### config.mk
export PLATFORM = ihp-sg13g2
export DESIGN_NAME = bcd_down_timer
export DESIGN_NICKNAME = d
export VERILOG_FILES = /design/src/rtl/bcd_pkg.sv /design/src/rtl/bcd_down_digit.sv /design/src/rtl/bcd_down_timer.sv
export SDC_FILE = /design/constraint.sdc
export NUM_CORES = 1
export LEC_CHECK = 0
export BUFFER_PORTS_ARGS = -buffer_cell sg13g2_buf_1
export CORE_MARGIN = 25
export CORE_UTILIZATION = 40
export DETAILED_ROUTE_END_ITERATION = 10
export PLACE_DENSITY = 0.67
export SYNTH_ARGS = -nofsm -noshare
export SYNTH_HDL_FRONTEND = slang
export SYNTH_SLANG_ARGS = --single-unit
export TNS_END_PERCENT = 50
### constraint.sdc
create_clock -name clk -period 1.8 [get_ports clk]
set_input_delay 0.09 -clock clk [delete_from_list [all_inputs] [get_ports clk]]
set_output_delay 0.09 -clock clk [all_outputs]
set_load 0.03 [all_outputs]
### src/rtl/bcd_pkg.sv
// Shared types and constants for the BCD countdown timer and its digit cells.
package bcd_pkg;

   typedef enum logic [1:0] {StIdle, StRun, StHold, StDone} state_t;

   localparam logic [3:0] BCD_MAX  = 4'd9;
   localparam logic [3:0] BCD_ZERO = 4'd0;

   // Non-BCD nibbles (A..F) saturate to 9 so the counter never holds an illegal digit.
   function automatic logic [3:0] bcd_clamp(input logic [3:0] d);
      return (d > BCD_MAX) ? BCD_MAX : d;
   endfunction

endpackage

### src/rtl/bcd_down_digit.sv
// One BCD digit of the down-counter: synchronous load, decrement with 0 -> 9 wrap.
module bcd_down_digit
   import bcd_pkg::*;
(
   input  logic       clk,
   input  logic       ar,
   input  logic       ld,
   input  logic [3:0] ld_val,
   input  logic       dec_in,
   output logic [3:0] q,
   output logic       is_zero
);

   always_ff @(posedge clk) begin
      if (ar) begin
         q <= BCD_ZERO;
      end else if (ld) begin
         q <= ld_val;
      end else if (dec_in) begin
         q <= (q == BCD_ZERO) ? BCD_MAX : q - 4'd1;
      end
   end

   assign is_zero = (q == BCD_ZERO);

endmodule

### src/rtl/bcd_down_timer.sv
// Multi-digit BCD countdown timer with start/stop control and terminal-count pulse.
// Optional periodic mode: define BCD_TIMER_AUTO_RELOAD_EN.
module bcd_down_timer
   import bcd_pkg::*;
#(
   parameter int unsigned DIGITS = 4
) (
   input  logic                  clk,
   input  logic                  ar,
   input  logic                  tick,
   input  logic                  load,
   input  logic [4*DIGITS-1:0]   load_val,
   input  logic                  start,
   input  logic                  stop,
   output logic [4*DIGITS-1:0]   q,
   output logic                  running,
   output logic                  done,
   output logic                  tc_pulse
);

   state_t              state_q;
   logic [DIGITS-1:0]   is_zero;
   logic [DIGITS-1:0]   dec_in;
   logic [DIGITS:0]     lower_zero;
   logic                upper_zero;
   logic                all_zero;
   logic                q_one;
   logic                dec_en;
   logic                reload;
   logic                ld;
   logic [4*DIGITS-1:0] clamped_val;
   logic [4*DIGITS-1:0] ld_bus;

   always_comb begin
      lower_zero    = '0;
      lower_zero[0] = 1'b1;
      upper_zero    = 1'b1;
      clamped_val   = '0;
      for (int unsigned i = 0; i < DIGITS; i++) begin
         lower_zero[i+1]       = lower_zero[i] & is_zero[i];
         clamped_val[4*i +: 4] = bcd_clamp(load_val[4*i +: 4]);
         if (i > 0) upper_zero = upper_zero & is_zero[i];
      end
   end

   assign all_zero = lower_zero[DIGITS];
   assign q_one    = upper_zero & (q[3:0] == 4'd1);
   // Stop and load both outrank the count strobe at the same edge.
   assign dec_en   = tick & (state_q == StRun) & ~load & ~stop & ~all_zero;

   always_comb begin
      dec_in = '0;
      for (int unsigned i = 0; i < DIGITS; i++) begin
         dec_in[i] = dec_en & lower_zero[i];
      end
   end

`ifdef BCD_TIMER_AUTO_RELOAD_EN
   logic [4*DIGITS-1:0] preset_q;

   always_ff @(posedge clk) begin
      if (ar) begin
         preset_q <= '0;
      end else if (load) begin
         preset_q <= clamped_val;
      end
   end

   assign reload = tick & (state_q == StRun) & ~load & ~stop & all_zero;
   assign ld_bus = load ? clamped_val : preset_q;
`else
   assign reload = 1'b0;
   assign ld_bus = clamped_val;
`endif

   assign ld = load | reload;

   for (genvar i = 0; i < DIGITS; i++) begin : g_digit
      bcd_down_digit u_digit (
         .clk     (clk),
         .ar      (ar),
         .ld      (ld),
         .ld_val  (ld_bus[4*i +: 4]),
         .dec_in  (dec_in[i]),
         .q       (q[4*i +: 4]),
         .is_zero (is_zero[i])
      );
   end

   always_ff @(posedge clk) begin
      if (ar) begin
         state_q  <= StIdle;
         running  <= 1'b0;
         done     <= 1'b0;
         tc_pulse <= 1'b0;
      end else begin
         tc_pulse <= 1'b0;
         if (load) begin
            state_q <= StIdle;
            running <= 1'b0;
            done    <= 1'b0;
         end else begin
            unique case (state_q)
               StIdle, StHold: begin
                  if (start && !stop) begin
`ifdef BCD_TIMER_AUTO_RELOAD_EN
                     state_q <= StRun;
                     running <= 1'b1;
`else
                     if (all_zero) begin
                        state_q <= StDone;
                        done    <= 1'b1;
                     end else begin
                        state_q <= StRun;
                        running <= 1'b1;
                     end
`endif
                  end
               end
               StRun: begin
                  if (stop) begin
                     state_q <= StHold;
                     running <= 1'b0;
                  end else if (tick && q_one) begin
                     tc_pulse <= 1'b1;
`ifndef BCD_TIMER_AUTO_RELOAD_EN
                     state_q  <= StDone;
                     running  <= 1'b0;
                     done     <= 1'b1;
`endif
                  end
               end
               StDone: begin
                  if (start && !stop && !all_zero) begin
                     state_q <= StRun;
                     running <= 1'b1;
                     done    <= 1'b0;
                  end
               end
               default: state_q <= StIdle;
            endcase
         end
      end
   end

endmodule

==> results of run 1 <==
## layout make-up
class	count	share of cell area [%]
multi-input cells	137	45.9
flip-flops and latches	21	33.6
repair buffers	48	11.4
tie cells	21	4.98
clock buffers	5	2.37
inverters	7	1.24
clock inverters	3	0.533
## registers in the layout, indices dropped and copies added, names as in the netlist
name	cells
g_digit.u_digit.q	16
running	1
state_q	2
tc_pulse	1
done	1
## final timing paths
path,start,end,slack [ns],cells past startpoint
setup reg to reg,g_digit[0].u_digit.q[3],g_digit[2].u_digit.q[0],0.48,5
hold reg to reg,g_digit[3].u_digit.q[3],g_digit[3].u_digit.q[3],0.34,2
setup / recovery,g_digit[0].u_digit.q[3],g_digit[2].u_digit.q[0],0.48,5
hold / removal,load_val[8],g_digit[2].u_digit.q[0],0.10,3
## per-stage QoR
step,hold WS [ns],util (%)
floorplan,0.149,-
global placement,0.300,49.7
detailed placement,0.307,49.7
CTS,0.103,51.2
global route,0.108,51.2
finish,0.105,51.2
## worst max-delay path, cell delays in order, from the launching register on
cell             delay, ns
sg13g2_dfrbpq_1       0.23
sg13g2_nor4_2         0.21
sg13g2_nand4_1        0.30
sg13g2_nor3_2         0.22
sg13g2_mux2_1         0.21
sg13g2_o21ai_1        0.04
## metal layers
metal	share of wire, %	wire [microns]	global-route usage (%)	up-vias
Metal1	-	-	-	762
Metal2	53	2980	11.3	618
Metal3	45	2510	7.36	19
Metal4	2.2	121	0	0
Metal5	0	0	0	-
## power groups by stage
stage               Combinational (mW)  Clock, mW  Sequential (mW)
global route                     0.176      0.245            0.678
CTS                              0.159      0.224            0.676
floorplan                       0.0900          0            0.700
finish                           0.158      0.217            0.676
global placement                 0.159          0            0.682
detailed placement               0.158          0            0.683
## kinds of logic after synthesis
| logic type | after synthesis |
|---|---|
| xor+xnor | 3 |
| other cells | 1 |
| simple gates | 92 |
| mux | 4 |
| buf+inv | 14 |
| compound gates | 38 |
| flops | 21 |
## cells in the final DEF, fill, tap and decap left out, drive strengths merged
master and n:
dfrbpq 21, xor2 1, and2 4, nand3 8, mux2 4, a21oi 11, nor2b 7, buf 53
nand2b 6, a22oi 4, xnor2 2, nand3b 2, o21ai 14, nor2 26, or2 2, tiehi 21
and3 1, a21o 3, a221oi 6, inv 10, nand2 7, or4 3, nor3 11, nor4 8
nand4 5, or3 1, and4 1
==> results_dict.tcl, run 1 <==
set metrics [dict create \
    first_global_vias 1443 \
    fill_cells 379 \
    postCtsResizedCells 0 \
    synth-xor-area-share_pct 1.71 \
    hold_crit_path_type "input port to register" \
    post_route_cells_drive_above_1_share_pct 5.37 \
    floorplan.die_area_sq_um 16800 \
    synth_sequential_area_ratio_pct 40.4 \
    chipWidth_microns 130 \
    initial_core_util_pct 42.5 \
    final_cell_count_no_fill 242 \
    grt_antenna_before_repair 0 \
    floorplan.io_pins 41 \
    yosysTopAreaCell "sg13g2_dfrbpq_1" \
    clk_root_buffer_cell "sg13g2_buf_4" \
    number_of_hold_repair_buffers_added_at_the_cts_stage 0 \
    well_tap_cells 0 \
    avgRoutedWirePerCell_microns 23.2 \
    cts-root-to-sink-buffers 2 \
    synth.ff_latch_count 21 \
    finalMaxSlewViolations 0 \
    routed-via-count 1399 \
    number_of_placement_rows 20 \
    postRouteAntennaNets 0 \
    switching_share_pct 21.7 \
    post_route_worst_setup_slack_ns 0.477 \
    drc 0 \
    worstSetupPathType "register to register" \
    ys_types 32 \
    synthesis.instances 173 \
    complex_gate_fraction_of_the_synthesized_area_pct 15.7 \
    total_area_of_multi_input_combinational_cells_sq_um 1410 \
    synth_area_sq_um 2550 \
    share_seq_of_total_power_pct 64.3 \
    post_dp_cell_area_sq_um 2970 \
    post-synth-top-area-fraction_pct 40.4 \
    internal_power_mw 0.823 \
    clkSlewWorstSetupHoldPaths_ns 0.05 \
    clock_period_minus_worst_slack_ns 1.32 \
    slew_worst_pin_ns 0.391 \
    avgViaCountPerCell 5.78 \
    final_hold_viol_count 0 \
    htree_levels 2 \
    p_switching_mw 0.228 \
    finalSetupTns_ns 0 \
    drv_fanout 0 \
    placedCellCount 234 \
    clock_sinks 21 \
    clockPowerShare_pct 20.6 \
    cts-buffers-inserted 5 \
    report.power.total_mw 1.05 \
    setup_viol 0 \
    combinational_family_with_the_most_area_after_synthesis "simple AND/OR/NAND/NOR gates" \
    tritoncts "done" \
    cp.arrival_ns 1.39 \
    synth_simple_gate_area_share_pct 34.9 \
    combinationalPowerShare_pct 15.1 \
    synthMostInstantiatedCell "sg13g2_nor2_1" \
    finalWirelength_microns 5610 \
    synthesis.area_per_instance_sq_um 14.7 \
    insertion_delay_of_the_later_clocked_pin_in_the_worst_skew_pair_ns 0.19 \
    timing.critical_path.from_type "register" \
    worst-path-max-fanout 7 \
    wire_length_of_the_first_global_routing_pass_microns 8840 \
    synth.area.top_cells "sg13g2_dfrbpq_1 (40%), sg13g2_nor2_1 (7.4%), sg13g2_o21ai_1 (5.0%), sg13g2_a21oi_1 (3.6%), sg13g2_nor3_1 (3.6%)" \
    cts_setup_buffers 0 \
    place_ws_ns 0.471 \
    layout.nets 263 \
    insertedDiodeCount 0 \
    vert_die_dim_microns 130 \
    finalWeightedCongestion 0.503 \
    areaGrowthSynthToFinish_pct 20.2 \
    pin_count_of_the_biggest_net_entering_global_routing 9 \
    netlist_top_cells_count "sg13g2_nor2_1 (26), sg13g2_dfrbpq_1 (21), sg13g2_o21ai_1 (14), sg13g2_a21oi_1 (10), sg13g2_nor3_1 (10)" \
    worst_clock_skew_ns 0.00512 \
    postSynth.topFlopCell "sg13g2_dfrbpq_1" \
    rsz0062_at_grt "false" \
    slew-limit-headroom_pct 84.4 \
    final_cell_area_sq_um 3060 \
    outcome "completed" \
    power_per_cell_area_nw_per_um2 343 \
    max_cap_viols 0 \
    combined_global_route_utilization_of_all_metal_layers_pct 4.55 \
    ir_drop_mv 4.64 \
    achievable_clock_frequency_ghz 0.756 \
    io_buffer_count 40 \
    place.detailed.hpwl_microns 4600 \
    ys_warn_count 1 \
    finalCritPeriodShare_pct 73.5 \
    leakage_nw 187 \
    sequential_cell_area_sq_um 1030 \
    drtIter0Drc 74 \
    synth.mux.area_fraction_pct 2.85 \
    critical_path_required_ns 1.87 \
    core_area_sq_um 5990 \
    grt-ovfl-total 0 \
    endpoint_kind "register" \
    drt_pre_antenna_iters 4 \
]
Power figures use the tool's default switching activity.
==> inputs of run 2 (changes only) <==
- ABC_AREA: unset -> 1
- PLACE_DENSITY: 0.67 -> 0.69
- clock period: 1.8 -> 1.1 ns (I/O delays scaled with it)
==> results_dict.tcl, run 2 <==
set metrics [dict create \
    outcome "finished, violations left" \
    failed_checks "negative setup slack" \
    post_route_cells_drive_above_1_share_pct 21.3 \
    areaGrowthSynthToFinish_pct 36.5 \
    pin_count_of_the_biggest_net_entering_global_routing 9 \
    ir_drop_mv 7.82 \
    cts-buffers-inserted 5 \
    power_per_cell_area_nw_per_um2 603 \
    critical_path_buf_inv_count 2 \
    hold_crit_path_type "input port to register" \
    ff2ff_setup_slack_ns -0.04 \
    place_ws_ns -0.00613 \
    ys_warn_count 1 \
    worst_clock_skew_ns 0.00414 \
    first_global_vias 1550 \
    postSynth.topFlopCell "sg13g2_dfrbpq_1" \
    tritoncts "done" \
    combined_global_route_utilization_of_all_metal_layers_pct 4.86 \
    worstSetupPathType "register to register" \
    routed-via-count 1504 \
    slew-limit-headroom_pct 91.3 \
    synthesis.instances 197 \
    well_tap_cells 0 \
    achievable_clock_frequency_ghz 0.880 \
    complex_gate_fraction_of_the_synthesized_area_pct 13.7 \
    post_route_worst_setup_slack_ns -0.0362 \
    cp.arrival_ns 1.22 \
    number_of_hold_repair_buffers_added_at_the_cts_stage 0 \
    clock_period_minus_worst_slack_ns 1.14 \
    combinational_family_with_the_most_area_after_synthesis "simple AND/OR/NAND/NOR gates" \
    synth.area.top_cells "sg13g2_dfrbpq_1 (41%), sg13g2_nand2_1 (8.0%), sg13g2_nor2_1 (7.2%), sg13g2_inv_1 (5.6%), sg13g2_a21oi_1 (5.0%)" \
    post-synth-top-area-fraction_pct 40.6 \
    post_dp_cell_area_sq_um 3200 \
    finalCritPeriodShare_pct 103 \
    finalWirelength_microns 5860 \
    timing.hold.worst_endpoint "state_q[0]" \
    final_hold_viol_count 0 \
    ys_types 25 \
    critical-path-slowest-cell "sg13g2_dfrbpq_2" \
    report.power.total_mw 2.09 \
    drv_fanout 0 \
    rsz0062_at_grt "true" \
    placedCellCount 283 \
    final_cell_count_no_fill 301 \
    largest_register_ff_count 16 \
    postRouteAntennaNets 0 \
    max_cap_viols 0 \
    netlist_top_cells_count "sg13g2_nand2_1 (28), sg13g2_inv_1 (26), sg13g2_nor2_1 (25), sg13g2_dfrbpq_1 (21)" \
    initial_core_util_pct 42.6 \
    timing.critical_path.depth 10 \
    critical_path_required_ns 1.18 \
    worstRegToRegCells 10 \
    htree_levels 2 \
    floorplan.die_area_sq_um 16800 \
    synth_sequential_area_ratio_pct 40.6 \
    cts-root-to-sink-buffers 2 \
    reg.largest.list "g_digit.u_digit.q: 16 flops, state_q: 2 flops" \
    timing.critical_path.from_type "register" \
    regMostFlops "g_digit.u_digit.q" \
    grt_antenna_before_repair 0 \
    layout.nets 322 \
    critical_path.reg2reg.startpoint "g_digit[1].u_digit.q[0]" \
    synth.ff_latch_count 21 \
    floorplan.io_pins 41 \
    most_frequent_standard_cell_in_the_layout_excluding_fill_and_tap_cells "sg13g2_buf_1" \
    avgViaCountPerCell 5.00 \
    max_stage_delay_ns 0.19 \
    clock_sinks 21 \
    drt_pre_antenna_iters 4 \
    finalMaxSlewViolations 0 \
    hold-worst-slack_ns 0.0444 \
    drc 0 \
    slew_worst_pin_ns 0.219 \
    worst_path_most_repeated_cell "sg13g2_nand2_2" \
    wire_length_of_the_first_global_routing_pass_microns 9280 \
    leakage_nw 166 \
    number_of_placement_rows 20 \
    yosysTopAreaCell "sg13g2_dfrbpq_1" \
    r2r-end "g_digit[0].u_digit.q[0]" \
    avgRoutedWirePerCell_microns 19.5 \
    synthMostInstantiatedCell "sg13g2_nand2_1" \
    vert_die_dim_microns 130 \
    final_cell_area_sq_um 3460 \
    synth.mux.area_fraction_pct 0 \
    synth_simple_gate_area_share_pct 35.3 \
    cp_top_family "simple AND/OR/NAND/NOR gates" \
    clk_root_buffer_cell "sg13g2_buf_4" \
    path_cells "nor2_2 -> nand3_1 -> nor2_2 -> nand2_2 -> nand2_2 -> nand2_2 -> buf_8 -> buf_8 -> o21ai_1 -> a21oi_1" \
    grt-ovfl-total 0 \
    finalWeightedCongestion 0.510 \
    place.detailed.hpwl_microns 4670 \
    insertion_delay_of_the_later_clocked_pin_in_the_worst_skew_pair_ns 0.19 \
    setup_viol 13 \
    synth_area_sq_um 2530 \
    chipWidth_microns 130 \
    mostFrequentLayoutCells "sg13g2_buf_1 (69), sg13g2_inv_1 (27), sg13g2_nor2_1 (21), sg13g2_tiehi (21), sg13g2_nand2_1 (20)" \
    core_area_sq_um 5950 \
    insertedDiodeCount 0 \
    clkSlewWorstSetupHoldPaths_ns 0.05 \
    endpoint_kind "register" \
    io_buffer_count 40 \
    synthesis.area_per_instance_sq_um 12.9 \
    worstHoldStart "stop" \
    synth-xor-area-share_pct 2.86 \
    hold_path_depth 2 \
    worst-path-max-fanout 3 \
    drtIter0Drc 103 \
]
## run 2: changes by cell type after synthesis, sizes merged, moves of 4 or more
cell,change
a221oi,-5
mux2,-4
inv,+21
nor2,+6
nand2,+29
a21oi,+4
nor4,-7
and2,-4
buf,-4
## run 2: logic make-up (layout without fill, tap and decap cells)
group	after synthesis	after routing
xor gates and xnor gates	5	5
and+or+nand+nor	103	103
buffers and inverters	31	115
DFF	21	21
AOI/OAI and AO/OA	36	36
other	1	21
## run 2: report_power, final
part	switching (mW)	total (mW)	internal (mW)
sequential	0.0287	1.15	1.12
clock	0.184	0.360	0.176
combinational	0.344	0.576	0.231
total	0.557	2.09	1.53
## run 2: layout make-up
type	count	area, sq um
fill	370	2490
timing repair buffer	79	631
clock buffer	5	72.6
multi-input combinational	144	1370
inverter	28	163
sequential	21	1050
clock inverter	3	16.3
tie	21	152
## run 2: worst max-delay path by stage
stage | start | to | slack [ns]
after floorplan | g_digit[3].u_digit.q[0] | g_digit[2].u_digit.q[0] | -0.02
after global placement | g_digit[2].u_digit.q[1] | running | 0.02
after detailed placement | g_digit[1].u_digit.q[0] | g_digit[0].u_digit.q[2] | -0.006
after CTS | g_digit[1].u_digit.q[1] | g_digit[2].u_digit.q[3] | -0.007
after global routing | g_digit[1].u_digit.q[0] | g_digit[0].u_digit.q[0] | -0.12
final | g_digit[1].u_digit.q[0] | g_digit[0].u_digit.q[0] | -0.04
## run 2: repair_timing
| item | CTS | global route |
|---|---|---|
| setup buffers | 3 | 8 |
| pin swaps | 6 | 15 |
| endpoints found under the setup margin | 4 | 19 |
| resized for setup | 6 | 17 |
## run 2: metal layers
layer / vias up / wire length, microns / part of all wire (%) / global-route usage, %
Metal1: 846 / - / - / -
Metal2: 633 / 3480 / 59 / 13.2
Metal3: 25 / 2260 / 39 / 6.94
Metal4: 0 / 112 / 1.9 / 0
Metal5: - / 0 / 0 / 0
## run 2: metrics by stage
| stage | utilization, % | setup TNS (ns) |
|---|---|---|
| 3_5_place_dp | 53.7 | -0.00613 |
| 2_1_floorplan | - | -0.0996 |
| 3_3_place_gp | 53.7 | 0 |
| 5_1_grt | 58.1 | -1.74 |
| 6_report | 58.1 | -0.177 |
| 4_1_cts | 56.1 | -0.0231 |
==> inputs of run 3 (changes only) <==
- PLACE_DENSITY: 0.69 -> 0.67
- clock period: 1.1 -> 1.2 ns (I/O delays scaled with it)
==> results_dict.tcl, run 3 (same netlist as run 2, synthesis figures left out) <==
set metrics [dict create \
    outcome "completed" \
    timing.hold.worst_endpoint "state_q[0]" \
    power_per_cell_area_nw_per_um2 564 \
    avgRoutedWirePerCell_microns 19.7 \
    floorplan.die_area_sq_um 16800 \
    tritoncts "done" \
    cts-root-to-sink-buffers 2 \
    number_of_placement_rows 20 \
    clkSlewWorstSetupHoldPaths_ns 0.04 \
    wire_length_of_the_first_global_routing_pass_microns 8830 \
    combined_global_route_utilization_of_all_metal_layers_pct 4.60 \
    clock_sinks 21 \
    drtIter0Drc 70 \
    final_cell_area_sq_um 3300 \
    finalWirelength_microns 5750 \
    fill_cells 371 \
    clk_root_buffer_cell "sg13g2_buf_4" \
    achievable_clock_frequency_ghz 0.866 \
    ff2ff_setup_slack_ns 0.05 \
    critical_path.reg2reg.startpoint "g_digit[1].u_digit.q[1]" \
    insertion_delay_of_the_later_clocked_pin_in_the_worst_skew_pair_ns 0.20 \
    worstRegToRegCells 9 \
    number_of_hold_repair_buffers_added_at_the_cts_stage 0 \
    endpoint_kind "register" \
    post_dp_cell_area_sq_um 3110 \
    final_hold_viol_count 0 \
    placedCellCount 276 \
    critical_path_required_ns 1.27 \
    layout.nets 312 \
    setup_viol 0 \
    hold_crit_path_type "input port to register" \
    max_cap_viols 0 \
    final_cell_count_no_fill 291 \
    rsz0062_at_grt "true" \
    r2r-end "done" \
    grt_antenna_before_repair 0 \
    drc 0 \
    largest_register_ff_count 16 \
    well_tap_cells 0 \
    drt_pre_antenna_iters 4 \
    floorplan.io_pins 41 \
    worstHoldStart "stop" \
    first_global_vias 1530 \
    vert_die_dim_microns 130 \
    slew-limit-headroom_pct 91.3 \
    worst-path-max-fanout 3 \
    htree_levels 2 \
    finalWeightedCongestion 0.498 \
    grt-ovfl-total 0 \
    finalCritPeriodShare_pct 96.2 \
    initial_core_util_pct 42.6 \
    post_route_cells_drive_above_1_share_pct 12.0 \
    drv_fanout 0 \
    cp.arrival_ns 1.22 \
    final_core_utilization_pct 55.5 \
    cts-buffers-inserted 5 \
    timing.critical_path.from_type "register" \
    routed-via-count 1498 \
    clock_period_minus_worst_slack_ns 1.15 \
    reg.largest.list "g_digit.u_digit.q: 16 flops, state_q: 2 flops" \
    mostFrequentLayoutCells "sg13g2_buf_1 (66), sg13g2_inv_1 (29), sg13g2_nand2_1 (27)" \
    regMostFlops "g_digit.u_digit.q" \
    ir_drop_mv 3.31 \
    worst_clock_skew_ns 0.00567 \
    slew_worst_pin_ns 0.218 \
    insertedDiodeCount 0 \
    areaGrowthSynthToFinish_pct 30.2 \
    place.detailed.hpwl_microns 4720 \
    core_area_sq_um 5950 \
    io_buffer_count 40 \
    pin_count_of_the_biggest_net_entering_global_routing 8 \
    most_frequent_standard_cell_in_the_layout_excluding_fill_and_tap_cells "sg13g2_buf_1" \
    chipWidth_microns 130 \
    leakage_nw 173 \
    avgViaCountPerCell 5.15 \
    worstSetupPathType "register to register" \
    finalMaxSlewViolations 0 \
    postRouteAntennaNets 0 \
    hold_path_depth 2 \
]
-- run 3: worst max-delay path, stage by stage (launching register included) --
cell             delay (ns)
sg13g2_dfrbpq_2        0.19
sg13g2_nor2_2          0.07
sg13g2_nand3_1         0.13
sg13g2_buf_1           0.10
sg13g2_inv_1           0.05
sg13g2_buf_1           0.09
sg13g2_nand4_1         0.14
sg13g2_nand2_1         0.08
sg13g2_nand3_1         0.09
sg13g2_a21oi_1         0.08
-- run 3: power by group --
part	internal (mW)	switching [mW]
Combinational	0.183	0.303
Sequential	1.02	0.0211
Clock	0.161	0.173
Total	1.36	0.497
-- run 3: worst max path at each step --
stage                                 start                       to  slack, ns  depth (start not counted)
finish              g_digit[1].u_digit.q[1]                     done       0.05                          9
global route        g_digit[1].u_digit.q[1]                     done      -0.06                          9
CTS                 g_digit[1].u_digit.q[0]  g_digit[0].u_digit.q[2]      0.002                         10
detailed placement  g_digit[1].u_digit.q[0]  g_digit[0].u_digit.q[2]       0.02                         10
global placement    g_digit[0].u_digit.q[3]  g_digit[3].u_digit.q[0]       0.05                          8
floorplan           g_digit[3].u_digit.q[0]  g_digit[2].u_digit.q[3]       0.02                         11
-- run 3: final cells by class --
| class | instances | area, sq um | share of cell area, % |
|---|---|---|---|
| Tie cell | 21 | 152 | 4.62 |
| Timing Repair Buffer | 69 | 526 | 15.9 |
| Clock inverter | 3 | 16.3 | 0.495 |
| Sequential cell | 21 | 1030 | 31.3 |
| Inverter | 28 | 160 | 4.84 |
| Multi-Input combinational cell | 144 | 1340 | 40.6 |
| Clock buffer | 5 | 72.6 | 2.20 |
-- run 3: metal layers --
| metal | wire, microns | vias up | global-route usage [%] |
|---|---|---|---|
| Metal1 | - | 826 | - |
| Metal2 | 3000 | 639 | 11.3 |
| Metal3 | 2540 | 33 | 7.42 |
| Metal4 | 198 | 0 | 0.106 |
| Metal5 | 0 | - | 0 |
-- run 3: metrics by stage --
stage	hold slack (ns)	power, mW	setup WS, ns	setup TNS (ns)
final	0.0609	1.86	0.0456	0
after global routing	0.0617	1.96	-0.0617	-0.506
after CTS	0.0541	1.84	0.00188	0
after detailed placement	0.260	1.51	0.0202	0
after global placement	0.260	1.50	0.0487	0
after floorplan	0.143	1.37	0.0170	0
-- run 3: timing repair --
item | 4_1_cts | 5_1_grt
setup endpoints to repair | 0 | 16
gates resized for setup | 0 | 10
setup buffers | 0 | 7
